==> config.mk <==
export PLATFORM = ihp-sg13g2
export DESIGN_NAME = lcd_sink
export DESIGN_NICKNAME = d
export VERILOG_FILES = /design/src/rtl/lcd_sink.sv
export SDC_FILE = /design/constraint.sdc
export NUM_CORES = 1
export LEC_CHECK = 0
export BUFFER_PORTS_ARGS = -buffer_cell sg13g2_buf_2
export CORE_ASPECT_RATIO = 0.8
export CORE_MARGIN = 20
export CORE_UTILIZATION = 55
export DETAILED_ROUTE_END_ITERATION = 6
export PLACE_DENSITY_LB_ADDON = 0.12
export SLEW_MARGIN = 30
export SYNTH_ARGS = -nofsm -noshare
export SYNTH_HDL_FRONTEND = slang
export SYNTH_SLANG_ARGS = --single-unit
==> constraint.sdc <==
create_clock -name lcdclk -period 4.2 [get_ports lcdclk]
set_input_delay 0.42 -clock lcdclk [delete_from_list [all_inputs] [get_ports lcdclk]]
set_output_delay 0.42 -clock lcdclk [all_outputs]
set_load 0.02 [all_outputs]
==> src/rtl/lcd_sink.sv <==
// Passive observer of an HD44780-style LCD bus that mirrors written characters into a 32-entry buffer.
// Optional sticky error flags are enabled with `define LCD_SINK_ERR_EN.
module lcd_sink (
    input  logic       lcdclk,
    input  logic       reset,
    input  logic       lcd_rs,
    input  logic       lcd_rw,
    input  logic       lcd_en,
    input  logic [7:0] lcd_data,
    input  logic [4:0] rd_addr,
    output logic [7:0] rd_data,
    output logic       cmd_valid,
    output logic       data_valid,
    output logic [7:0] last_byte,
    output logic [4:0] cursor,
    output logic       busy,
    output logic [2:0] err_flags
);

    typedef enum logic {IDLE, CLEAR} state_t;

    logic       en_s1_q, en_s2_q, en_prev_q;
    logic       rs_s1_q, rs_s2_q, rw_s1_q, rw_s2_q;
    logic [7:0] data_s1_q, data_s2_q;
    logic       cap_rs_q, cap_rw_q;
    logic [7:0] cap_data_q;

    state_t     state_q;
    logic       busy_q, id_q, cmd_valid_q, data_valid_q;
    logic [4:0] clr_idx_q, cursor_q;
    logic [7:0] last_byte_q, rd_data_q;
    logic [7:0] mem_q [32];

    logic       fall_d, clearing_d, accept_d, wr_data_d, wr_cmd_d;
    logic       addr_ok_d, mem_we_d;
    logic [4:0] addr_cur_d, mem_wa_d;
    logic [7:0] mem_wd_d;

    always_ff @(posedge lcdclk or posedge reset) begin
        if (reset) begin
            en_s1_q    <= 1'b0;
            en_s2_q    <= 1'b0;
            en_prev_q  <= 1'b0;
            rs_s1_q    <= 1'b0;
            rs_s2_q    <= 1'b0;
            rw_s1_q    <= 1'b0;
            rw_s2_q    <= 1'b0;
            data_s1_q  <= '0;
            data_s2_q  <= '0;
            cap_rs_q   <= 1'b0;
            cap_rw_q   <= 1'b0;
            cap_data_q <= '0;
        end else begin
            en_s1_q   <= lcd_en;
            en_s2_q   <= en_s1_q;
            en_prev_q <= en_s2_q;
            rs_s1_q   <= lcd_rs;
            rs_s2_q   <= rs_s1_q;
            rw_s1_q   <= lcd_rw;
            rw_s2_q   <= rw_s1_q;
            data_s1_q <= lcd_data;
            data_s2_q <= data_s1_q;
            // Held while en is high so the falling edge sees the last stable bus values.
            if (en_s2_q) begin
                cap_rs_q   <= rs_s2_q;
                cap_rw_q   <= rw_s2_q;
                cap_data_q <= data_s2_q;
            end
        end
    end

    always_comb begin
        fall_d     = en_prev_q & ~en_s2_q;
        clearing_d = (state_q == CLEAR);
        accept_d   = fall_d & ~clearing_d & ~cap_rw_q;
        wr_data_d  = accept_d & cap_rs_q;
        wr_cmd_d   = accept_d & ~cap_rs_q;
        addr_ok_d  = 1'b0;
        addr_cur_d = cursor_q;
        if (cap_data_q[6:4] == 3'b000) begin
            addr_ok_d  = 1'b1;
            addr_cur_d = {1'b0, cap_data_q[3:0]};
        end else if (cap_data_q[6:4] == 3'b100) begin
            addr_ok_d  = 1'b1;
            addr_cur_d = {1'b1, cap_data_q[3:0]};
        end
        mem_we_d = clearing_d | wr_data_d;
        mem_wa_d = clearing_d ? clr_idx_q : cursor_q;
        mem_wd_d = clearing_d ? 8'h20 : cap_data_q;
    end

    always_ff @(posedge lcdclk or posedge reset) begin
        if (reset) begin
            state_q      <= IDLE;
            busy_q       <= 1'b0;
            id_q         <= 1'b1;
            clr_idx_q    <= '0;
            cursor_q     <= '0;
            cmd_valid_q  <= 1'b0;
            data_valid_q <= 1'b0;
            last_byte_q  <= '0;
        end else begin
            cmd_valid_q  <= 1'b0;
            data_valid_q <= 1'b0;
            case (state_q)
                IDLE: ;
                CLEAR: begin
                    clr_idx_q <= clr_idx_q + 5'd1;
                    if (clr_idx_q == 5'd31) begin
                        state_q <= IDLE;
                        busy_q  <= 1'b0;
                    end
                end
                default: state_q <= IDLE;
            endcase
            if (wr_data_d) begin
                data_valid_q <= 1'b1;
                last_byte_q  <= cap_data_q;
                cursor_q     <= id_q ? cursor_q + 5'd1 : cursor_q - 5'd1;
            end
            if (wr_cmd_d) begin
                cmd_valid_q <= 1'b1;
                last_byte_q <= cap_data_q;
                if (cap_data_q == 8'h01) begin
                    state_q   <= CLEAR;
                    busy_q    <= 1'b1;
                    clr_idx_q <= '0;
                    cursor_q  <= '0;
                    id_q      <= 1'b1;
                end else if (cap_data_q[7:1] == 7'b0000001) begin
                    cursor_q <= '0;
                end else if (cap_data_q[7:2] == 6'b000001) begin
                    id_q <= cap_data_q[1];
                end else if (cap_data_q[7] && addr_ok_d) begin
                    cursor_q <= addr_cur_d;
                end
            end
        end
    end

    // Buffer has no reset so an aborted sweep leaves its contents in place.
    always_ff @(posedge lcdclk) begin
        if (mem_we_d) mem_q[mem_wa_d] <= mem_wd_d;
    end

    always_ff @(posedge lcdclk or posedge reset) begin
        if (reset) rd_data_q <= '0;
        else       rd_data_q <= mem_q[rd_addr];
    end

`ifdef LCD_SINK_ERR_EN
    logic [2:0] err_q;
    always_ff @(posedge lcdclk or posedge reset) begin
        if (reset) begin
            err_q <= '0;
        end else if (fall_d) begin
            if (clearing_d)                          err_q[0] <= 1'b1;
            else if (cap_rw_q)                       err_q[1] <= 1'b1;
            else if (!cap_rs_q && cap_data_q[7] && !addr_ok_d) err_q[2] <= 1'b1;
        end
    end
    assign err_flags = err_q;
`else
    assign err_flags = 3'b000;
`endif

    assign rd_data    = rd_data_q;
    assign cmd_valid  = cmd_valid_q;
    assign data_valid = data_valid_q;
    assign last_byte  = last_byte_q;
    assign cursor     = cursor_q;
    assign busy       = busy_q;

endmodule

Yosys cells after proc, flatten, opt, wreduce, memory -nomap -nowiden
Memory sizes are Yosys's and may differ from the RTL's. A register that Yosys moved wholly into a read port is not among the register bits.
Index checks and enable logic that the tools add are counted.

word-level totals
  input port bits = 18
  RAM bits = 256
  register bits = 56
  memories kept = 1

operators by class
  bitwise logic cells = 10
  add/subtract/negate cells = 3
  muxes and demuxes = 33
  equality and inequality tests = 7
  reductions and logical operators = 5

memory list
  memory  depth  bits a word  rd ports  clocked after memory_dff  write ports  RTL line  RTL
  mem_q   32     8            1         1                         1            32        logic [7:0] mem_q [32];

operators with widths
  kind                   count
  $mux W5                13
  $mux W8                3
  $mux W1                17
  $add A5 B1 Y5 const B  2
  $eq A8 B1 Y1 const B   1
  $eq A7 B1 Y1 const B   1
  $ne A7 B7 Y1 const B   1
  $eq A6 B1 Y1 const B   1
  $and A1 B1 Y1          5
  $eq A5 B5 Y1 const B   1
  $sub A5 B1 Y5 const B  1
  $not A1 Y1             4
  $reduce_bool A2 Y1     2
  $eq A3 B3 Y1 const B   1
  $logic_not A3 Y1       1
  $reduce_and A3 Y1      1
  $ne A2 B2 Y1 const B   1
  $logic_and A1 B1 Y1    1
  $or A1 B1 Y1           1

Logic depth before layout (Yosys ltp)
  depth in word-level cells = 11
  gate-level depth with buffers = 8
  depth with buffers taken out = 5

Worst setup path before layout
OpenSTA, ideal clock, no wires.

  kind = input -> register
  start = in rd_addr[0]
  end = reg rd_data_q[4], in the netlist rd_data[4] (read register of mem_q)
  slack = 2.743 ns
  path buffers = 3
  arrival time = 1.335 ns
  library setup time = 0.122 ns
  cell stages on the path = 6
  required time = 4.078 ns
  cell sequence = buf_1 > buf_4 > buf_4 > mux4_1 > mux4_1 > mux2_1

RTL lines
  element             RTL line  RTL
  start: declaration  10        input logic [4:0] rd_addr,
  end: declaration    31        logic [7:0] last_byte_q, rd_data_q;

Worst setup path in the final report
  start = reg state_q, in the netlist clearing_d
  end = mem mem_q[20][2]

on the way
  cells in the longest elaborated chain, start to end = 7
  elaborated cells between the ends (all ways) = 9
  classes of those cells = 4 x mux; 5 x bitwise

RTL lines
  element                        RTL line  RTL
  start: declaration             28        state_t state_q;
  start signal: assignment       94        state_q <= IDLE;
  start signal: assignment       110       state_q <= IDLE;
  start signal: assignment       114       default: state_q <= IDLE;
  $not A1 Y1                     75        accept_d = fall_d & ~clearing_d & ~cap_rw_q;
  $and A1 B1 Y1 (2 in series)    75
  $and A1 B1 Y1                  76        wr_data_d = accept_d & cap_rs_q;
  $or A1 B1 Y1                   87        mem_we_d = clearing_d | wr_data_d;
  $mux W1                        143       if (mem_we_d) mem_q[mem_wa_d] <= mem_wd_d;
  $mux W1 (not written as such)  143
  end: declaration               32

Parallel ways exist; a longest one is shown, timed or not.

==> flow_summary.yaml <==
logic_synthesis:
  ys_ff_latch: 320
  ys.flop_type: "dfrbpq_1"
  yosys.area_share.simple_pct: 5.05
  yosysSeqAreaShare_pct: 58.7
  synthMuxAreaShare_pct: 29.6
  synth_xor_xnor_area_share_pct: 0.544
  ys_top_cells_by_count: "320 x dfrbpq_1, 286 x mux2_1, 71 x mux4_1, 42 x buf_1"
  synth_area_leaders: "dfrbpq_1 59%, mux2_1 19%, mux4_1 10%"
  netlist_area_um2: 26700
  syn_inst: 996
  yosysMostFrequentCell: "dfrbpq_1"
  synth_comb_area_leader: "multiplexers"
  synth_cell_type_count: 35
  netlist.area_leader.share_pct: 58.7
  synth_compound_area_share_pct: 1.48
  ys_warn_count: 1
  syn_area_per_cell_um2: 26.8
  yosysTopAreaCell: "dfrbpq_1"
place:
  portBuffers: 41
  placedInstanceArea_um2: 28300
  dpl.hpwl_mm: 33.4
  dp.cells: 1264
  gp_congestion: 0.491
die:
  core_area_um2: 47400
  initial_core_util_pct: 56.4
  ios: 45
  core.rowCount: 51
  dieArea_um2: 67900
  die_y_um: 237
  nWellTaps: 0
  die_w_um: 286
sta:
  drv_fanout: 0
  max_freq_ghz: 0.527
  tightestPinTransition_ps: 823
  fin_crit_sh_pct: 45.2
  finalCriticalPeriod_ps: 1900
  finalSetupViolations: 0
  rsz0062_at_grt: "false"
  skew_ps: 7.72
  drv_slew: 0
  finalHoldViolCount: 0
  finalSetupTns_ps: 0
  worst_slew_margin_rel_pct: 67.2
  whs_ps: 191
route:
  vias_per_cell: 6.18
  wire_per_inst_um: 34.5
  routed-wl-metal3_mm: 22.4
  drc: 0
  wl_metal4_um: 913
  wirelength_metal2_mm: 22.1
  routed_wl_mm: 45.3
  vias: 8112
  highest_layer: "Metal4"
  ant_nets: 0
  first_pass_iters: 4
  drt_iter0_markers: 345
setup_path:
  cp_top_family: "simple AND/OR/NAND/NOR gates"
  crit_path_end_kind: "register"
  critPathBufInv: 1
  crit_chain: "buf_1, nand2b_1, and2_1, nand3b_1, nor2_1, mux2_1"
  max_stage_delay_ps: 620
  worstSetupPathType: "register to register"
  cpMaxStageDelayCell: "nor2_1"
  path_max_fanout: 8
  r2r_cells: 6
  crit_cells: 6
  critPathLaunchType: "register"
  critPathRequiredTime_ps: 4380
  cp.arrival_ps: 2080
cells_and_area:
  stdcell_count: 1313
  diodes: 0
  drive_gt1_share_pct: 7.92
  final_nets: 1333
  fin_area_um2: 30400
  syn2layout_area_growth_pct: 13.7
power_and_ir_drop:
  combPwrFrac_pct: 8.3
  power.density_nw_per_um2: 253
  internal-power_uw: 6410
  p_clk_share_pct: 31.0
  p_sw_share_pct: 16.5
  p_leak_uw: 1.27
  irDropWorstVdd_uv: 2630
  switchingPower_uw: 1270
  p_seq_share_pct: 60.6
hold_path:
  hold_class: "register to register"
  holdPathStages: 0
clocking:
  cts_tree: "built"
  max-clock-path-buffers: 3
  ctsHtreeMaxLevel: 3
  postCtsHoldBufs: 0
  cts_setup_buffers: 0
  clock-sinks: 320
  numCtsBuffers: 49
  clk_latency_ps: 310
  clkTransAtPathRegs_ps: 30
  ctsResizeCount: 0
  root_buffer: "buf_8"
run_status:
  status: "complete, no violations"
global_routing:
  grt-ovfl-total: 0
  grt_pass1_vias: 9012
  grt_max_degree: 9
  gr-usage-all-layers_pct: 8.93
  grt_pass1_wl_mm: 68.7
  antenna_found_initial: 0
flow_run:
  maxCapViolCount: 0
==> power groups by stage <==
stage	sequential [uW]	clock [uW]	combinational, uW
5_1_grt	4680	2500	694
3_3_place_gp	4700	0	624
4_1_cts	4660	2400	639
6_report	4660	2380	639
3_5_place_dp	4700	0	634
2_1_floorplan	4660	0	494
==> layer usage <==
metal	vias to the layer above	GRT usage (%)
Metal4	0	0
Metal3	88	15.8
Metal1	4258	-
Metal2	3766	20.3
Metal5	-	0
==> placed cells by master (no fill, tap or decap), drive strengths merged <==
| cell | instances |
|---|---|
| a22oi | 4 |
| and3 | 3 |
| a21oi | 10 |
| or3 | 1 |
| and2 | 6 |
| nor2b | 14 |
| nor2 | 35 |
| mux2 | 286 |
| inv | 10 |
| xor2 | 3 |
| mux4 | 71 |
| buf | 170 |
| nor4 | 4 |
| nand4 | 1 |
| xnor2 | 7 |
| nand3b | 9 |
| tielo | 3 |
| nand3 | 7 |
| a21o | 7 |
| nand2 | 33 |
| o21ai | 14 |
| nor3 | 16 |
| or2 | 10 |
| dfrbpq | 320 |
| a221oi | 3 |
| tiehi | 256 |
| nand2b | 10 |
==> state kept, by name, indices dropped and copies added, names as in the netlist, 5 cells and up <==
signal      cells
data_s2_q       8
data_s1_q       8
cursor          5
cap_data_q      8
last_byte       8
clr_idx_q       5
mem_q         256
rd_data         8
==> per-stage QoR <==
step / power (uW) / worst slack (ps) / utilization [%]
after CTS: 7700 / 2350 / 64.1
after floorplan: 5150 / 2450 / -
after global routing: 7880 / 2210 / 64.1
final: 7680 / 2300 / 64.1
after detailed placement: 5330 / 2080 / 59.8
after global placement: 5320 / 2130 / 59.8
==> path summary, 6_finish.rpt <==
kind | slack (ps) | to | from
setup / recovery | 2300 | mem_q[20][2]$_DFFE_PP_ | clearing_d$_DFF_PP0_
hold / removal | 190 | data_s2_q[6]$_DFF_PP0_ | data_s1_q[6]$_DFF_PP0_
setup reg to reg | 2300 | mem_q[20][2]$_DFFE_PP_ | clearing_d$_DFF_PP0_
hold reg to reg | 190 | data_s2_q[6]$_DFF_PP0_ | data_s1_q[6]$_DFF_PP0_
max in group asynchronous | 2990 | rd_data[0]$_DFF_PP0_ | reset
min in group asynchronous | 430 | last_byte[0]$_DFFE_PP0P_ | reset
==> cells by family (layout without fill, tap and decap cells) <==
| logic type | after synthesis | after routing |
|---|---|---|
| multiplexers | 357 | 357 |
| flip-flops | 320 | 320 |
| XOR/XNOR | 10 | 10 |
| AND/OR/NAND/NOR | 149 | 149 |
| buffers and inverters | 120 | 180 |
| other | 2 | 259 |
| AO/OA/AOI/OAI | 38 | 38 |
==> cell type report <==
type	instances	area [um^2]
clock buffer	49	2030
fill	2127	17000
inverter	10	54.4
multi-input combinational	554	9790
sequential	320	15700
tie	259	1880
timing repair buffer	121	953
(Power assumes the default switching activity.)
